The PDK used here is IHP SG13G2 with a modified .lib file: the timing, capacitance and power values were changed, while the .lef, .gds and wire RC files are unchanged. All results below are for the modified .lib, and differ from what the original PDK gives.

===== src/rtl/mem_port_arbiter.sv =====
// Shares one memory port between the fetch requester (imem) and the data requester (dmem).
// Each requester owns a one-deep pending slot. Slots are granted downstream one at a time:
// one ISSUE cycle that pulses the masks, then a WAIT state until mem_resp arrives.
// The response is routed back to the owning requester.
// Default arbitration gives dmem fixed priority. A starvation counter hands the port to imem
// after STARVE_LIMIT consecutive dmem grants made while imem was waiting.
// Define ARB_RR_EN to use round-robin arbitration (last-grant bit) instead.
module mem_port_arbiter #(
  parameter int unsigned STARVE_LIMIT = 4
) (
  input  logic        clk,
  input  logic        rst_n,
  input  logic [31:0] imem_addr,
  input  logic [3:0]  imem_rmask,
  output logic [31:0] imem_rdata,
  output logic        imem_resp,
  input  logic [31:0] dmem_addr,
  input  logic [3:0]  dmem_rmask,
  input  logic [3:0]  dmem_wmask,
  input  logic [31:0] dmem_wdata,
  output logic [31:0] dmem_rdata,
  output logic        dmem_resp,
  output logic [31:0] mem_addr,
  output logic [3:0]  mem_rmask,
  output logic [3:0]  mem_wmask,
  output logic [31:0] mem_wdata,
  input  logic [31:0] mem_rdata,
  input  logic        mem_resp
);

  typedef enum logic [1:0] {StIdle, StIssue, StWaitI, StWaitD} state_e;

  state_e      state_q, state_d;
  logic        gnt_d_q, gnt_d_d;  // 1: granted slot is dmem

  logic        i_pend_q, d_pend_q;
  logic [31:0] i_addr_q, d_addr_q, d_wdata_q;
  logic [3:0]  i_rmask_q, d_rmask_q, d_wmask_q;

  logic i_req, d_req, i_acc, d_acc, i_clr, d_clr;
  logic i_av, d_av, grant_evt, pick_d;

  assign i_req = |imem_rmask;
  assign d_req = |(dmem_rmask | dmem_wmask);
  // A slot stays full until its response, so a request against a full slot is dropped.
  assign i_acc = i_req && !i_pend_q;
  assign d_acc = d_req && !d_pend_q;
  assign i_clr = (state_q == StWaitI) && mem_resp;
  assign d_clr = (state_q == StWaitD) && mem_resp;
  // Arbitration sees requests arriving this cycle, so a lone request issues on the next cycle.
  assign i_av  = i_pend_q || i_req;
  assign d_av  = d_pend_q || d_req;
  assign grant_evt = (state_q == StIdle) && (i_av || d_av);

`ifdef ARB_RR_EN
  logic last_d_q;  // 1: previous grant went to dmem

  // Both slots waiting: grant the requester that was not served last.
  always_comb begin
    pick_d = d_av && (!i_av || !last_d_q);
  end

  // Last-grant register; resets to imem so dmem wins the first tie.
  always_ff @(posedge clk) begin
    if (!rst_n) begin
      last_d_q <= 1'b0;
    end else if (grant_evt) begin
      last_d_q <= pick_d;
    end
  end
`else
  localparam logic [3:0] StarveLim = 4'(STARVE_LIMIT);
  logic [3:0] starve_cnt_q;

  // dmem wins ties unless imem has been passed over StarveLim times in a row.
  always_comb begin
    pick_d = d_av && (!i_av || (starve_cnt_q != StarveLim));
  end

  // Count dmem grants taken while imem waits; clear on an imem grant or when imem is idle.
  always_ff @(posedge clk) begin
    if (!rst_n) begin
      starve_cnt_q <= 4'd0;
    end else if (grant_evt) begin
      if (pick_d && i_av) begin
        if (starve_cnt_q != 4'hF) starve_cnt_q <= starve_cnt_q + 4'd1;
      end else begin
        starve_cnt_q <= 4'd0;
      end
    end else if (!i_pend_q) begin
      starve_cnt_q <= 4'd0;
    end
  end
`endif

  // Pending flags: set on capture, cleared when the owner's response arrives.
  always_ff @(posedge clk) begin
    if (!rst_n) begin
      i_pend_q <= 1'b0;
      d_pend_q <= 1'b0;
    end else begin
      if (i_clr) i_pend_q <= 1'b0;
      else if (i_acc) i_pend_q <= 1'b1;
      if (d_clr) d_pend_q <= 1'b0;
      else if (d_acc) d_pend_q <= 1'b1;
    end
  end

  // Slot payload, captured together with the request; meaningless while the slot is empty.
  always_ff @(posedge clk) begin
    if (i_acc) begin
      i_addr_q  <= imem_addr;
      i_rmask_q <= imem_rmask;
    end
    if (d_acc) begin
      d_addr_q  <= dmem_addr;
      d_rmask_q <= dmem_rmask;
      d_wmask_q <= dmem_wmask;
      d_wdata_q <= dmem_wdata;
    end
  end

  // State and grant registers.
  always_ff @(posedge clk) begin
    if (!rst_n) begin
      state_q <= StIdle;
      gnt_d_q <= 1'b0;
    end else begin
      state_q <= state_d;
      gnt_d_q <= gnt_d_d;
    end
  end

  // Next-state logic; the grant is latched on the IDLE->ISSUE edge.
  always_comb begin
    state_d = state_q;
    gnt_d_d = gnt_d_q;
    unique case (state_q)
      StIdle: begin
        if (grant_evt) begin
          state_d = StIssue;
          gnt_d_d = pick_d;
        end
      end
      StIssue: state_d = gnt_d_q ? StWaitD : StWaitI;
      StWaitI: if (mem_resp) state_d = StIdle;
      StWaitD: if (mem_resp) state_d = StIdle;
      default: state_d = StIdle;
    endcase
  end

  // Downstream drive: masks pulse only in ISSUE; address and data hold through WAIT.
  always_comb begin
    mem_addr  = gnt_d_q ? d_addr_q : i_addr_q;
    mem_wdata = d_wdata_q;
    mem_rmask = 4'h0;
    mem_wmask = 4'h0;
    if (state_q == StIssue) begin
      mem_rmask = gnt_d_q ? d_rmask_q : i_rmask_q;
      mem_wmask = gnt_d_q ? d_wmask_q : 4'h0;
    end
  end

  // Responses pass straight through to the owner; mem_resp outside WAIT is ignored.
  always_comb begin
    imem_resp  = (state_q == StWaitI) && mem_resp;
    dmem_resp  = (state_q == StWaitD) && mem_resp;
    imem_rdata = mem_rdata;
    dmem_rdata = mem_rdata;
  end

`ifndef SYNTHESIS
  a_imem_no_drop: assert property (@(posedge clk) disable iff (!rst_n) !(i_req && i_pend_q))
    else $error("imem request dropped: slot still busy");
  a_dmem_no_drop: assert property (@(posedge clk) disable iff (!rst_n) !(d_req && d_pend_q))
    else $error("dmem request dropped: slot still busy");
`endif

endmodule


===== config.mk =====
export PLATFORM = ihp-sg13g2
export DESIGN_NAME = mem_port_arbiter
export DESIGN_NICKNAME = d
export VERILOG_FILES = /design/src/rtl/mem_port_arbiter.sv
export SDC_FILE = /design/constraint.sdc
export NUM_CORES = 1
export LEC_CHECK = 0
export BUFFER_PORTS_ARGS = -buffer_cell sg13g2_buf_2
export CAP_MARGIN = 0
export CORE_UTILIZATION = 49
export CTS_BUF_LIST = sg13g2_buf_4 sg13g2_buf_8
export DETAILED_ROUTE_END_ITERATION = 12
export GPL_TIMING_DRIVEN = 0
export LIB_FILES = /design/modified/sg13g2_stdcell_typ_1p20V_25C.lib
export PLACE_DENSITY = 0.89
export SETUP_SLACK_MARGIN = 0.5
export SLEW_MARGIN = 20
export SYNTH_ARGS = -nofsm -noshare
export SYNTH_HDL_FRONTEND = slang
export SYNTH_SLANG_ARGS = --single-unit

===== constraint.sdc =====
create_clock -name clk -period 1.33 [get_ports clk]
set_clock_uncertainty 0.1 [all_clocks]
set_input_delay 0.266 -clock clk [delete_from_list [all_inputs] [get_ports clk]]
set_output_delay 0.266 -clock clk [all_outputs]
set_load 0.02 [all_outputs]

===== ihp-sg13g2_excerpts/config.mk =====
# Some lines of ihp-sg13g2/config.mk
# The design's config.mk overrides what is set with ?=.
export DONT_USE_CELLS += \
sg13g2_lgcp_1 \
sg13g2_sighold \
sg13g2_slgcp_1 \
sg13g2_dfrbp_2
export IO_PLACER_V ?= Metal2
export IO_PLACER_H ?= Metal3
export CORE_MARGIN ?= 17.5
export PLACE_DENSITY ?= 0.65
export MIN_ROUTING_LAYER    ?= Metal2
export MAX_ROUTING_LAYER    ?= Metal5

===== ihp-sg13g2_excerpts/tech.lef =====
# Some lines of ihp-sg13g2/lef/sg13g2_tech.lef
LAYER Metal1
  TYPE ROUTING ;
  DIRECTION HORIZONTAL ;
  PITCH 0.42 ;
  WIDTH 0.16 ;
END Metal1
LAYER Metal2
  TYPE ROUTING ;
  DIRECTION VERTICAL ;
  PITCH 0.48 ;
  WIDTH 0.20 ;
END Metal2
LAYER Metal3
  TYPE ROUTING ;
  DIRECTION HORIZONTAL ;
  PITCH 0.42 ;
  WIDTH 0.20 ;
END Metal3
LAYER Metal4
  TYPE ROUTING ;
  DIRECTION VERTICAL ;
  PITCH 0.48 ;
  WIDTH 0.20 ;
END Metal4
LAYER Metal5
  TYPE ROUTING ;
  DIRECTION HORIZONTAL ;
  PITCH 0.42 ;
  WIDTH 0.20 ;
END Metal5
# Some lines of ihp-sg13g2/lef/sg13g2_stdcell.lef
SITE CoreSite
  CLASS CORE ;
  SIZE 0.48 BY 3.78 ;
END CoreSite

===== ihp-sg13g2_excerpts/setRC.tcl =====
# Some lines of ihp-sg13g2/setRC.tcl
# Resistance in kohm and capacitance in pF, per um of wire. Final timing uses extracted values instead.
set_layer_rc -layer Metal2 -resistance 2.53519E-03 -capacitance 1.69121E-04
set_layer_rc -layer Metal3 -resistance 1.54329E-03 -capacitance 1.82832E-04
set_layer_rc -layer Metal4 -resistance 6.31424E-04 -capacitance 1.66454E-04
set_layer_rc -layer Metal5 -resistance 6.84051E-04 -capacitance 8.57431E-05
set_wire_rc -signal -resistance 2.07259E-03 -capacitance 1.73072E-04
set_wire_rc -clock -resistance 2.48603E-03 -capacitance 1.44812E-04

===== ihp-sg13g2_excerpts/modified/cells.lib =====
/* modified .lib (not the original values) */
/* An excerpt, not the whole library; the values are the modified ones that the flow read. Cells:
   for some kinds of gate, the type with the most total area after synthesis of the first run. Some
   cells of the worst setup path after synthesis of the first run are included. Delay tables are
   given for some arcs of that path, cut to the rows and columns near its slews and loads. Of an
   arc's conditions, only those that set its delay on the path are kept. The other tables are
   samples, cut to their first index points. Everything else is left out. */
/* /design/modified/sg13g2_stdcell_typ_1p20V_25C.lib (modified) */
library (sg13g2_stdcell_typ_1p20V_25C) {
  delay_model : table_lookup;
  capacitive_load_unit (1,pf);
  leakage_power_unit : "1pW";
  time_unit : "1ns";
  voltage_unit : "1V";
  nom_voltage : 1.2;
  power_lut_template (POWER_7x7ds1) {
    variable_1 : input_transition_time;
    variable_2 : total_output_net_capacitance;
  }
  lu_table_template (TIMING_DELAY_7x7ds1) {
    variable_1 : input_net_transition;
    variable_2 : total_output_net_capacitance;
  }
  power_lut_template (passive_POWER_7x1ds1) {
    variable_1 : input_transition_time;
  }
  cell (sg13g2_a21oi_1) {
    area : 9.072;
    cell_leakage_power : 176.295;
    pin (Y) {
      direction : "output";
      function : "!((A1*A2)+B1)";
      max_capacitance : 0.3;
      timing () {
        related_pin : "A1";
        timing_sense : negative_unate;
        timing_type : combinational;
        cell_rise (TIMING_DELAY_7x7ds1) {
          index_1 ("0.0186, 0.0966");
          index_2 ("0.001, 0.0234, 0.039");
          values ( \
            "0.0525394, 0.200147, 0.300984", \
            "0.0813655, 0.236501, 0.337813" \
          );
        }
      }
    }
    pin (A1) {
      direction : "input";
      capacitance : 0.00256183;
    }
    pin (A2) {
      direction : "input";
      capacitance : 0.00259207;
    }
    pin (B1) {
      direction : "input";
      capacitance : 0.00244655;
    }
  }
  cell (sg13g2_and2_1) {
    area : 9.072;
    cell_leakage_power : 144.491;
    pin (X) {
      direction : "output";
      function : "(A*B)";
      max_capacitance : 0.3;
      timing () {
        related_pin : "A";
        timing_sense : positive_unate;
        timing_type : combinational;
        cell_rise (TIMING_DELAY_7x7ds1) {
          index_1 ("0.0186, 0.0966, 0.174");
          index_2 ("0.001, 0.0234, 0.039");
          values ( \
            "0.0815459, 0.166151, 0.219906", \
            "0.121139, 0.206941, 0.260603", \
            "0.147122, 0.23394, 0.287879" \
          );
        }
      }
    }
    pin (A) {
      direction : "input";
      capacitance : 0.0022883;
    }
    pin (B) {
      direction : "input";
      capacitance : 0.00228251;
    }
  }
  cell (sg13g2_buf_1) {
    area : 7.2576;
    cell_leakage_power : 108.111;
    pin (X) {
      direction : "output";
      function : "A";
      max_capacitance : 0.3;
      internal_power () {
        related_pin : "A";
        rise_power (POWER_7x7ds1) {
          index_1 ("0.0186, 0.0966, 0.174");
          index_2 ("0.001, 0.0234");
          values ( \
            "0.0104002, 0.0111464", \
            "0.00990635, 0.010518", \
            "0.00997549, 0.0104242" \
          );
        }
      }
    }
    pin (A) {
      direction : "input";
      capacitance : 0.00183335;
    }
  }
  cell (sg13g2_buf_2) {
    area : 9.072;
    pin (X) {
      direction : "output";
      function : "A";
      max_capacitance : 0.6;
      timing () {
        related_pin : "A";
        timing_sense : positive_unate;
        timing_type : combinational;
        cell_rise (TIMING_DELAY_7x7ds1) {
          index_1 ("0.0186, 0.0966");
          index_2 ("0.001, 0.0468, 0.078, 0.1296");
          values ( \
            "0.0667213, 0.15018, 0.202261, 0.287882", \
            "0.111275, 0.19602, 0.248044, 0.333606" \
          );
        }
      }
    }
    pin (A) {
      direction : "input";
      capacitance : 0.0021216;
    }
  }
  cell (sg13g2_dfrbpq_1) {
    area : 48.9888;
    cell_leakage_power : 433.939;
    pin (Q) {
      direction : "output";
      function : "IQ";
      max_capacitance : 0.3;
      timing () {
        related_pin : "CLK";
        timing_sense : non_unate;
        timing_type : rising_edge;
        cell_rise (TIMING_DELAY_7x7ds1) {
          index_1 ("0.0186, 0.0966");
          index_2 ("0.001, 0.0234, 0.039");
          values ( \
            "0.19539, 0.276945, 0.33109", \
            "0.242354, 0.324627, 0.378918" \
          );
        }
      }
    }
    pin (CLK) {
      direction : "input";
      capacitance : 0.00210496;
      internal_power () {
        rise_power (passive_POWER_7x1ds1) {
          index_1 ("0.0186, 0.0966");
          values ( \
            "0.0169016, 0.0163106" \
          );
        }
      }
    }
    pin (D) {
      direction : "input";
      capacitance : 0.00107891;
    }
    pin (RESET_B) {
      direction : "input";
      capacitance : 0.00386586;
    }
    ff (IQ,IQN) {
      clear : "RESET_B'";
      clocked_on : "CLK";
      next_state : "D";
    }
  }
  cell (sg13g2_inv_1) {
    area : 5.4432;
    cell_leakage_power : 51.0326;
    pin (Y) {
      direction : "output";
      function : "!(A)";
      max_capacitance : 0.3;
      timing () {
        related_pin : "A";
        timing_sense : negative_unate;
        timing_type : combinational;
        cell_rise (TIMING_DELAY_7x7ds1) {
          index_1 ("0.0186, 0.0966, 0.174");
          index_2 ("0.001, 0.0234");
          values ( \
            "0.0248833, 0.102725", \
            "0.0481984, 0.154129", \
            "0.0598458, 0.194846" \
          );
        }
      }
    }
    pin (A) {
      direction : "input";
      capacitance : 0.00283878;
    }
  }
  cell (sg13g2_mux2_1) {
    area : 18.144;
    cell_leakage_power : 381.825;
    pin (X) {
      direction : "output";
      function : "(!S*A0)+(S*A1)";
      max_capacitance : 0.3;
      timing () {
        related_pin : "S";
        timing_sense : negative_unate;
        timing_type : combinational;
        when : "(A0 * !A1)";
        cell_fall (TIMING_DELAY_7x7ds1) {
          index_1 ("0.0966, 0.174, 0.3294");
          index_2 ("0.001, 0.0234, 0.039");
          values ( \
            "0.149633, 0.207057, 0.238594", \
            "0.168141, 0.225463, 0.257129", \
            "0.19469, 0.252094, 0.283673" \
          );
        }
      }
      internal_power () {
        related_pin : "S";
        rise_power (POWER_7x7ds1) {
          index_1 ("0.0186, 0.0966, 0.174");
          index_2 ("0.001, 0.0234, 0.039");
          values ( \
            "0.0106198, 0.0110651, 0.0110973", \
            "0.010513, 0.0109357, 0.011004", \
            "0.0104764, 0.0108163, 0.0108884" \
          );
        }
      }
    }
    pin (A0) {
      direction : "input";
      capacitance : 0.00311422;
    }
    pin (A1) {
      direction : "input";
      capacitance : 0.00323076;
    }
    pin (S) {
      direction : "input";
      capacitance : 0.00565635;
    }
  }
  cell (sg13g2_nand2_1) {
    area : 7.2576;
    cell_leakage_power : 90.9951;
    pin (Y) {
      direction : "output";
      function : "!(A*B)";
      max_capacitance : 0.3;
      timing () {
        related_pin : "A";
        timing_sense : negative_unate;
        timing_type : combinational;
        cell_rise (TIMING_DELAY_7x7ds1) {
          index_1 ("0.0186, 0.0966");
          index_2 ("0.001, 0.0234, 0.039");
          values ( \
            "0.0329411, 0.125947, 0.188639", \
            "0.0633731, 0.187794, 0.252722" \
          );
        }
      }
    }
    pin (A) {
      direction : "input";
      capacitance : 0.00271277;
    }
    pin (B) {
      direction : "input";
      capacitance : 0.00279943;
    }
  }
  cell (sg13g2_nor4_2) {
    area : 21.7728;
    cell_leakage_power : 239.442;
    pin (Y) {
      direction : "output";
      function : "!(A+B+C+D)";
      max_capacitance : 0.6;
      timing () {
        related_pin : "A";
        timing_sense : negative_unate;
        timing_type : combinational;
        cell_rise (TIMING_DELAY_7x7ds1) {
          index_1 ("0.0186, 0.0966");
          index_2 ("0.001, 0.0468");
          values ( \
            "0.100084, 0.347503", \
            "0.122994, 0.370908" \
          );
        }
      }
    }
    pin (A) {
      direction : "input";
      capacitance : 0.00495264;
    }
    pin (B) {
      direction : "input";
      capacitance : 0.00491676;
    }
    pin (C) {
      direction : "input";
      capacitance : 0.00487797;
    }
    pin (D) {
      direction : "input";
      capacitance : 0.00475921;
    }
  }
  cell (sg13g2_o21ai_1) {
    area : 9.072;
    cell_leakage_power : 215.288;
    pin (Y) {
      direction : "output";
      function : "!((A1+A2)*B1)";
      max_capacitance : 0.3;
      timing () {
        related_pin : "A1";
        timing_sense : negative_unate;
        timing_type : combinational;
        cell_rise (TIMING_DELAY_7x7ds1) {
          index_1 ("0.0186, 0.0966");
          index_2 ("0.001, 0.0234");
          values ( \
            "0.0581521, 0.194555", \
            "0.082953, 0.222748" \
          );
        }
      }
    }
    pin (A1) {
      direction : "input";
      capacitance : 0.00273096;
    }
    pin (A2) {
      direction : "input";
      capacitance : 0.00270589;
    }
    pin (B1) {
      direction : "input";
      capacitance : 0.0025998;
    }
  }
  cell (sg13g2_or2_1) {
    area : 9.072;
    cell_leakage_power : 147.066;
    pin (X) {
      direction : "output";
      function : "(A+B)";
      max_capacitance : 0.3;
      timing () {
        related_pin : "A";
        timing_sense : positive_unate;
        timing_type : combinational;
        cell_rise (TIMING_DELAY_7x7ds1) {
          index_1 ("0.0186, 0.0966");
          index_2 ("0.001, 0.0234, 0.039");
          values ( \
            "0.069331, 0.150479, 0.203902", \
            "0.115042, 0.196834, 0.250322" \
          );
        }
      }
    }
    pin (A) {
      direction : "input";
      capacitance : 0.00281437;
    }
    pin (B) {
      direction : "input";
      capacitance : 0.00261872;
    }
  }
  cell (sg13g2_tiehi) {
    area : 7.2576;
    cell_leakage_power : 62.7114;
    pin (L_HI) {
      direction : "output";
      function : "1";
    }
  }
}

(results with the modified .lib)
* Cells and area after synthesis of the first run, for the excerpt's cell types
** Cells by type
- dfrbpq_1 :: count 117, area of all instances 5731.7 um2
- mux2_1 :: count 137, area of all instances 2485.7 um2
- buf_1 :: count 65, area of all instances 471.7 um2
- nand2_1 :: count 15, area of all instances 108.9 um2
- o21ai_1 :: count 12, area of all instances 108.9 um2
- a21oi_1 :: count 8, area of all instances 72.6 um2
- nor4_2 :: count 3, area of all instances 65.3 um2
- and2_1 :: count 7, area of all instances 63.5 um2
- inv_1 :: count 7, area of all instances 38.1 um2
- buf_2 :: count 4, area of all instances 36.3 um2
- or2_1 :: count 1, area of all instances 9.1 um2
- tiehi :: count 1, area of all instances 7.3 um2
- types not in the excerpt (17) :: count 51, area of all instances 800.1 um2
- total :: count 428, area of all instances 9999.1 um2

* Cell delays on the worst setup path before layout of the first run
Ideal clock, no wire load.
** Launch
- Path type :: reg2out
- Clock arrival at the launching flip-flop :: 0.0000 ns
** Arcs
- dfrbpq_1 :: timing arc CLK -> Q, edges rise -> rise, slew at the input 0.0000 ns, fanout 1, load capacitance 0.0022 pF, cell delay 0.1884 ns
- buf_2 :: timing arc A -> X, edges rise -> rise, slew at the input 0.0270 ns, fanout 4, load capacitance 0.0097 pF, cell delay 0.0873 ns
- buf_2 :: timing arc A -> X, edges rise -> rise, slew at the input 0.0382 ns, fanout 10, load capacitance 0.0322 pF, cell delay 0.1350 ns
- buf_2 :: timing arc A -> X, edges rise -> rise, slew at the input 0.0906 ns, fanout 10, load capacitance 0.0571 pF, cell delay 0.2096 ns
- mux2_1 :: timing arc S -> X, edges rise -> fall, slew at the input 0.1489 ns, fanout 1, load capacitance 0.0200 pF, cell delay 0.2108 ns
** End of the path
- Data arrival time :: 0.8312 ns
- Required time :: 0.9640 ns
- Setup slack :: 0.1328 ns

(results with the modified .lib)
==> reports/metrics.cfg, run 1 <==
[sta]
drv_fanout = 1
worst_slew_pin_slew_ns = 0.290
min_period_ns = 1.82
setup-violations-final = 62
finalCritPeriodShare_pct = 137
rsz0062_at_grt = true
max_clock_freq_mhz = 549
setup_slack_ns = -0.491
slew_violations = 0
finalHoldViolations = 0
tns_ns = -14.63
maxSlewHeadroom_pct = 88.4

[logic_synthesis]
synth_top_area_share_pct = 57.3
avgSynthCellArea_um2 = 23.4
synth-seq-cells = 117
synth_area_leaders = dfrbpq_1 (57%), mux2_1 (25%), buf_1 (4.7%)
synth_most_common_cell = mux2_1
synth-main-ff-cell = dfrbpq_1
yosys.area.top_type = dfrbpq_1
synth_common_cells = mux2_1 (137), dfrbpq_1 (117), buf_1 (65)
syn_area_um2 = 10000
syn-instance-count = 428
ys_types = 29
yosysWarnings = 1
synth_seq_area_share_pct = 57.3

[setup_path]
start_kind = flip-flop
cp.arrival_ns = 1.45
critPathTopFamily = buffers and inverters
cp.required_ns = 0.96
path_class = reg -> out
path_cells = buf_8 -> buf_1 -> inv_2 -> nor2_2 -> and2_2 -> buf_8
reg2reg_depth = 8
cp.depth = 6
cp_slowest_stage_delay_ns = 0.24
cp-end-kind = output pin
critPathMostFrequentCell = buf_8
crit_fanout = 5
cp_num_buf_inv = 4
slowest_stage = dfrbpq_1

[route]
wl_metal3_mm = 14.5
firstDrtPassIters = 4
dr.first_iter.drc_count = 509
route.antenna.remaining_nets = 0
routedLengthmetal2_mm = 20.6
totalWireLength_mm = 38.3
dr_wl_metal4_mm = 3.11
viasPerCell = 5.84
drc = 0
num_vias = 5596
wl_per_cell_um = 40.0

[clock_tree]
cts_buffers = 49
root_buffer = buf_8
cts_tree = done
cts_max_level = 5
clock_path_buffers = 3
insertion_delay_ns = 0.34
cts.sinks = 117
clk_pin_slew_ns = 0.03

[run_status]
violations = fanout limit, setup timing
status = complete, but fails checks

[grt]
grt_pass1_vias = 5254
antenna_found_initial = 0
gr-usage-all-layers_pct = 12.9
grt_max_degree = 17
grt_pass1_wl_mm = 44.4
overflow = 0

[die]
die_x_um = 178
chipHeight_um = 178
io_pins = 281
initial_core_util_pct = 50.2
well_tap_count = 0
coreArea_um2 = 19900
rows = 37
dieArea_um2 = 31600

[finish]
n_antenna_cell = 0
layout-drive-gt1-share_pct = 50.5
fin_util_pct = 92.8
nNetsFinal = 1091
area_delta_synth_final_pct = 85.1

[power]
total_power_mw = 20.5
power.density_nw_per_um2 = 1110
peakVddDrop_mv = 20.0
leakagePower_nw = 394

[min_path]
hold_depth = 2
min_path_type = in -> reg

[placement]
gp_congestion = 0.550
hpwlAfterDp_mm = 19.5
pre_cts_ws_ns = -0.765
numPortBuffers = 248

[job]
drv_cap = 0

area by class of cell:
type	count	area [um^2]
Clock buffer	49	1160
Timing Repair Buffer	353	5750
Tie cell	117	849
Clock inverter	12	65.3
Sequential cell	117	5800
Multi-Input combinational cell	214	3410
Inverter	8	47.2
Fill cell	358	1430
Buffer	88	1430
power breakdown:
group	total (mW)	switching, mW	internal [mW]
logic	5.92	1.49	4.43
registers	8.37	0.242	8.13
clock network	6.21	1.28	4.93
placed cells by master, fill, tap and decap left out:
cell,netlist,routed
and4_1,1,1
a21oi_2,1,8
nand3b_1,2,2
dfrbpq_2,0,35
dfrbpq_1,117,82
a22oi_1,1,1
o21ai_1,12,12
buf_2,4,177
nand2_2,0,8
mux2_1,137,106
nand2_1,15,7
nand2b_2,1,1
buf_1,65,106
a21oi_1,8,1
or2_1,1,1
and2_2,0,4
and2_1,7,3
tiehi,1,117
nor3_1,4,2
nand3_1,3,3
dlygate4sd3_1,0,3
nand4_1,1,1
mux2_2,0,31
and3_2,0,1
nor4_2,3,5
nor2b_1,5,4
buf_8,9,152
buf_16,4,51
nor2_1,7,2
inv_2,1,2
nor2_2,0,5
and3_1,2,1
inv_1,7,18
nor2b_2,0,1
buf_4,6,1
nor3_2,0,2
a221oi_1,1,1
path summary, 6_finish.rpt:
| kind | slack (ns) | from | endpoint |
|---|---|---|---|
| hold reg to reg | 0.26 | i_addr_q[20] | i_addr_q[20] |
| hold / removal | 0.02 | imem_addr[8] | i_addr_q[8] |
| setup / recovery | -0.49 | gnt_d_q | mem_wmask[3] |
| setup reg to reg | -0.38 | state_q[1] | starve_cnt_q[0] |
repair_timing:
action	CTS	global route
endpoints found under the setup margin	191	208
endpoints found under the hold margin	0	3
pin swaps	16	14
hold buffers	0	3
setup buffers	52	32
gates resized for setup	218	95
kinds of logic (layout without fill, tap and decap cells):
logic type	Yosys count	after routing	synth area share (%)
buffers and inverters	96	510	10.3
AOI/OAI and AO/OA	23	23	2.21
other	1	117	0.0726
muxes	137	137	24.9
and+or+nand+nor	54	54	5.19
DFF	117	117	57.3
layer usage:
| layer | up-vias | global-route usage (%) | share of wire (%) |
|---|---|---|---|
| Metal1 | 2448 | - | - |
| Metal2 | 2760 | 35.1 | 54 |
| Metal3 | 382 | 18.0 | 38 |
| Metal4 | 6 | 0.614 | 8.1 |
| Metal5 | - | 0 | 0.11 |
per-stage QoR:
stage / cells / hold WS, ns / instance area [um^2]
after detailed placement: 810 / 0.217 / 13600
final: 958 / 0.0250 / 18500
after global routing: 958 / -0.00209 / 18500
after floorplan: 544 / 0.202 / 11200
after global placement: 792 / 0.214 / 13500
after CTS: 923 / 0.00940 / 17300
registers in the layout, indices dropped and copies added (netlist names):
signal / count
d_addr_q: 32
i_addr_q: 32
mem_wdata: 32
d_rmask_q: 4
d_wmask_q: 4
i_rmask_q: 4
starve_cnt_q: 4
state_q: 2
d_pend_q: 1
gnt_d_q: 1
i_pend_q: 1
Power figures use the tool's default switching activity.
==> run 2: changes to the inputs <==
- CORE_UTILIZATION: 49 -> 48
- CTS_BUF_LIST: sg13g2_buf_4 sg13g2_buf_8 -> sg13g2_buf_4 sg13g2_buf_8 sg13g2_buf_16
- PLACE_DENSITY: 0.89 -> 0.88
(results with the modified .lib)
==> reports/metrics.cfg, run 2 <==
[clock_tree]
clock_path_buffers = 3
cts_buffers = 49
cts.sinks = 117
cts_max_level = 5
root_buffer = buf_8

[logic_synthesis]
synth_seq_area_share_pct = 57.3
syn-instance-count = 428
synth_common_cells = mux2_1 (137), dfrbpq_1 (117), buf_1 (65)
syn_area_um2 = 10000
avgSynthCellArea_um2 = 23.4
synth-seq-cells = 117
yosys.area.top_type = dfrbpq_1
ys_types = 29
synth_area_leaders = dfrbpq_1 (57%), mux2_1 (25%), buf_1 (4.7%)
yosysWarnings = 1
synth_top_area_share_pct = 57.3
synth_most_common_cell = mux2_1
synth-main-ff-cell = dfrbpq_1

[run_status]
stop_stage = global routing
firstError = [ERROR DPL-0038] Utilization greater than 100%, impossible to legalize
status = aborted with a tool error

[sta]
worst_path_end_type = primary output
worstEndpointGrtRepair = mem_addr[22]

[die]
die_x_um = 179
io_pins = 281
rows = 37
chipHeight_um = 179
initial_core_util_pct = 49.6

[placement]
numPortBuffers = 248
gp_congestion = 0.571
dp.cells = 810
hpwlAfterDp_mm = 20.0

[grt]
grt_max_degree = 17

[run 2: cell counts after synthesis]
No cell type changed its count.
[run 2: kinds of logic after synthesis]
logic type | Yosys count | share of synthesized area [%]
multiplexers | 137 | 24.9
flip-flops | 117 | 57.3
buffers and inverters | 96 | 10.3
AND/OR/NAND/NOR | 54 | 5.19
AO/OA/AOI/OAI | 23 | 2.21
other | 1 | 0.0726
[run 2: stage by stage]
stage	worst slack (ns)	TNS (ns)	area, um^2
after floorplan	0.227	0	11200
after global placement	0.0330	0	13500
after CTS	-0.392	-13.94	19500
after detailed placement	-0.710	-57.51	13600
[run 2: timing repair]
item                       in CTS
hold endpoints to repair      110
setup endpoints to repair     192
pin swaps                      15
gates resized for setup       221
setup buffers                  54
hold buffers                  109
==> run 3: changes to the inputs <==
- CORE_UTILIZATION: 48 -> 35
- CTS_BUF_LIST: sg13g2_buf_4 sg13g2_buf_8 sg13g2_buf_16 -> default
- PLACE_DENSITY: 0.88 -> default
- PLACE_DENSITY_LB_ADDON: default -> 0.15
- SETUP_SLACK_MARGIN: 0.5 -> default
(results with the modified .lib)
==> reports/metrics.cfg, run 3 (same netlist as run 1, synthesis figures left out) <==
[route]
route.antenna.remaining_nets = 0
totalWireLength_mm = 27.8
drc = 0
firstDrtPassIters = 4
num_vias = 4732
wl_per_cell_um = 27.8
viasPerCell = 4.73
dr.first_iter.drc_count = 155

[placement]
dpl_cell_area_um2 = 13200
numPortBuffers = 248
gp_congestion = 0.679
dp.cells = 810
hpwlAfterDp_mm = 20.1
pre_cts_ws_ns = -0.673

[clock_tree]
cts_buffers = 49
insertion_delay_ns = 0.41
clk_pin_slew_ns = 0.03
cts_max_level = 5
clock_path_buffers = 3
cts_tree = done
cts.sinks = 117
root_buffer = buf_8

[finish]
area_delta_synth_final_pct = 79.2
nNetsFinal = 1134
fillers = 1300
layout-drive-gt1-share_pct = 38.1
final_common_cell = buf_2
mostFrequentLayoutCells = buf_2 (222), mux2_1 (137), tiehi (117)
n_antenna_cell = 0
finalInstanceArea_um2 = 17900
fin_cells = 1000

[sta]
setup_slack_ns = -0.288
drv_fanout = 1
rsz0062_at_grt = true
setup-violations-final = 45
finalCritPeriodShare_pct = 122
slew_violations = 0
min_period_ns = 1.62
worst_slew_pin_slew_ns = 0.217
max_clock_freq_mhz = 618
finalHoldViolations = 0
maxSlewHeadroom_pct = 91.3

[die]
chipHeight_um = 204
die_x_um = 204
well_tap_count = 0
rows = 44
io_pins = 281
coreArea_um2 = 28000
dieArea_um2 = 41600
initial_core_util_pct = 35.7

[setup_path]
crit_fanout = 8
reg2reg_depth = 7
cp.arrival_ns = 1.25
path_class = reg -> out
cp_slowest_stage_delay_ns = 0.24
cp_num_buf_inv = 5
path_cells = buf_8 -> buf_16 -> buf_16 -> buf_16 -> mux2_1 -> buf_8
slowest_stage = dfrbpq_2
critPathMostFrequentCell = buf_16
start_kind = flip-flop
cp.required_ns = 0.96
cp-end-kind = output pin
critPathTopFamily = buffers and inverters
cp.depth = 6

[min_path]
min_path_type = in -> reg
hold_depth = 3

[run_status]
status = complete, but fails checks
violations = fanout limit, setup timing

[grt]
grt_pass1_wl_mm = 41.1
overflow = 0
grt_max_degree = 17
antenna_found_initial = 0
gr-usage-all-layers_pct = 8.94
grt_pass1_vias = 5368

[power]
power.density_nw_per_um2 = 1160
leakagePower_nw = 893
total_power_mw = 20.7
peakVddDrop_mv = 16.6

[job]
drv_cap = 0

## run 3: routing by layer
metal	GRT usage, %	wire [um]
Metal3	13.9	11800
Metal2	22.7	15800
Metal5	0	0
Metal4	0.0857	170
## run 3: per-stage QoR
stage | utilization (%) | hold WS, ns | TNS, ns
floorplan | - | 0.202 | 0
global placement | 46.7 | 0.217 | -4.77
detailed placement | 47.2 | 0.219 | -67.48
CTS | 63.3 | 0.0697 | -11.27
global route | 64.0 | 0.0767 | -14.44
finish | 64.0 | 0.0975 | -10.28
## run 3: cell type report
class                      instances  area, um^2  area share (%)
tie                              117         849            4.74
sequential                       117        5740            32.0
inverter                           8        50.8           0.283
timing repair buffer             399        5350            29.9
multi-input combinational        214        3310            18.5
buffer                            85        1020            5.69
clock buffer                      60        1600            8.95
## run 3: power breakdown
part | internal, mW | total [mW] | switching [mW]
clock network | 6.75 | 7.96 | 1.21
logic | 3.33 | 4.51 | 1.18
registers | 8.08 | 8.25 | 0.174
total | 18.2 | 20.7 | 2.56
## run 3: path summary, 6_finish.rpt
path / from / to / slack, ns
max: gnt_d_q / mem_addr[13] / -0.29
max reg2reg: state_q[0] / starve_cnt_q[0] / -0.01
min reg2reg: i_rmask_q[0] / i_rmask_q[0] / 0.23
min: mem_resp / state_q[1] / 0.1
## run 3: worst min-delay path, stage by stage
cell     delay [ns]
buf_2          0.09
nand2_2        0.10
and3_1         0.11
## run 3: repair_timing
| action | CTS | global route |
|---|---|---|
| pin swaps | 11 | 10 |
| resized for setup | 113 | 30 |
| setup buffers | 28 | 5 |
| setup endpoints to repair | 140 | 97 |
| hold buffers | 109 | 0 |
| endpoints found under the hold margin | 110 | 0 |
==> run 4: changes to the inputs <==
- CTS_BUF_LIST: default -> sg13g2_buf_4
(results with the modified .lib)
==> reports/metrics.cfg, run 4 (same netlist as run 1, synthesis figures left out) <==
[run_status]
status = complete, but fails checks
violations = fanout limit, setup timing

[placement]
hpwlAfterDp_mm = 20.1
gp_congestion = 0.679
numPortBuffers = 248

[power]
leakagePower_nw = 917
swShare_pct = 14.0
p_int_mw = 13.8
p_clk_share_pct = 21.1
p_comb_share_pct = 27.5
seqPwrFrac_pct = 51.4
power.density_nw_per_um2 = 943
switchingPower_mw = 2.24
peakVddDrop_mv = 12.1

[die]
die_x_um = 204
chipHeight_um = 204
coreArea_um2 = 28000
well_tap_count = 0
io_pins = 281
rows = 44
initial_core_util_pct = 35.7
dieArea_um2 = 41600

[sta]
rsz0062_at_grt = true
worst_slew_pin_slew_ns = 0.208
min_period_ns = 1.67
setup_slack_ns = -0.338
maxSlewHeadroom_pct = 91.7
drv_fanout = 1
slew_violations = 0
holdWs_ns = 0.0580
finalHoldViolations = 0
tns_ns = -12.47
setup-violations-final = 48
finalCritPeriodShare_pct = 125
max_clock_freq_mhz = 599

[finish]
fillers = 1399
area_delta_synth_final_pct = 69.9
final_common_cell = buf_2
nNetsFinal = 1134
mostFrequentLayoutCells = buf_2 (217), mux2_1 (137), tiehi (117)
n_antenna_cell = 0
layout-drive-gt1-share_pct = 36.7

[setup_path]
cp_num_buf_inv = 5
slowest_stage = dfrbpq_2
critPathTopFamily = buffers and inverters
path_class = reg -> out
critPathMostFrequentCell = buf_16
cp.required_ns = 0.96
cp.arrival_ns = 1.30
start_kind = flip-flop
path_cells = buf_8 -> buf_16 -> buf_16 -> buf_16 -> mux2_1 -> buf_8
crit_fanout = 8
cp_slowest_stage_delay_ns = 0.25
cp-end-kind = output pin

[route]
drc = 0
route.antenna.remaining_nets = 0
num_vias = 4699
firstDrtPassIters = 4
totalWireLength_mm = 27.4
wl_per_cell_um = 27.4
dr.first_iter.drc_count = 141
viasPerCell = 4.70

[clock_tree]
cts_buffers = 49
cts_tree = done
insertion_delay_ns = 0.45
clk_pin_slew_ns = 0.04
cts.sinks = 117
root_buffer = buf_4
clock_path_buffers = 3
cts_max_level = 5

[grt]
grt_pass1_vias = 5321
grt_pass1_wl_mm = 40.5
gr-usage-all-layers_pct = 8.80
overflow = 0
antenna_found_initial = 0
grt_max_degree = 17

[min_path]
min_path_type = in -> reg

[job]
drv_cap = 0

-- run 4: final cells by class --
class	instances	area [um^2]	area share, %
Buffer	84	996	5.86
Clock buffer	49	711	4.19
Clock inverter	11	59.9	0.352
Inverter	8	50.8	0.299
Multi-Input combinational cell	214	3290	19.4
Sequential cell	117	5740	33.8
Tie cell	117	849	5.00
Timing Repair Buffer	400	5290	31.2
-- run 4: repair_timing --
item | 4_1_cts | 5_1_grt
endpoints found under the hold margin | 110 | 1
gates resized for setup | 112 | 22
pin swaps | 8 | 4
setup buffers | 26 | 5
setup endpoints to repair | 140 | 117
hold buffers | 109 | 1
-- run 4: per-stage QoR --
| step | std cells | worst slack, ns | util [%] | total power [mW] | area (um^2) |
|---|---|---|---|---|---|
| 2_1_floorplan | 544 | 0.133 | - | 9.88 | 10800 |
| 3_3_place_gp | 792 | -0.169 | 46.7 | 10.9 | 13100 |
| 3_5_place_dp | 810 | -0.673 | 47.2 | 11.0 | 13200 |
| 4_1_cts | 1001 | -0.384 | 60.1 | 16.0 | 16900 |
| 5_1_grt | 1000 | -0.435 | 60.6 | 16.5 | 17000 |
| 6_report | 1000 | -0.338 | 60.6 | 16.0 | 17000 |
-- run 4: worst paths after layout --
path	slack [ns]	from	to	depth (start not counted)
setup / recovery	-0.34	gnt_d_q	mem_addr[13]	6
hold reg to reg	0.24	i_rmask_q[0]	i_rmask_q[0]	2
setup reg to reg	-0.06	i_pend_q	starve_cnt_q[1]	6
hold / removal	0.06	mem_resp	state_q[0]	4
-- run 4: per-layer routing --
layer | share of wire, % | wire (um) | up-vias | GRT usage, %
Metal3 | 43 | 11800 | 43 | 13.8
Metal4 | 0.42 | 116 | 0 | 0
Metal5 | 0 | 0 | - | 0
Metal2 | 56 | 15400 | 2128 | 22.3
Metal1 | - | - | 2528 | -
-- run 4: worst register-to-register path: cells and delay by family, from the launching register on --
family                 cells  stage delay (ns)
AND/OR/NAND/NOR            1             0.13
flip-flops                 1             0.26
AO/OA/AOI/OAI              2             0.38
buffers and inverters      3             0.33
-- run 4: power by group through the flow --
stage,Sequential [mW],Clock (mW),Combinational [mW]
after CTS,8.22,3.43,4.31
after global routing,8.27,3.63,4.60
after global placement,8.27,0,2.62
final,8.23,3.38,4.41
after detailed placement,8.29,0,2.70
after floorplan,8.31,0,1.56
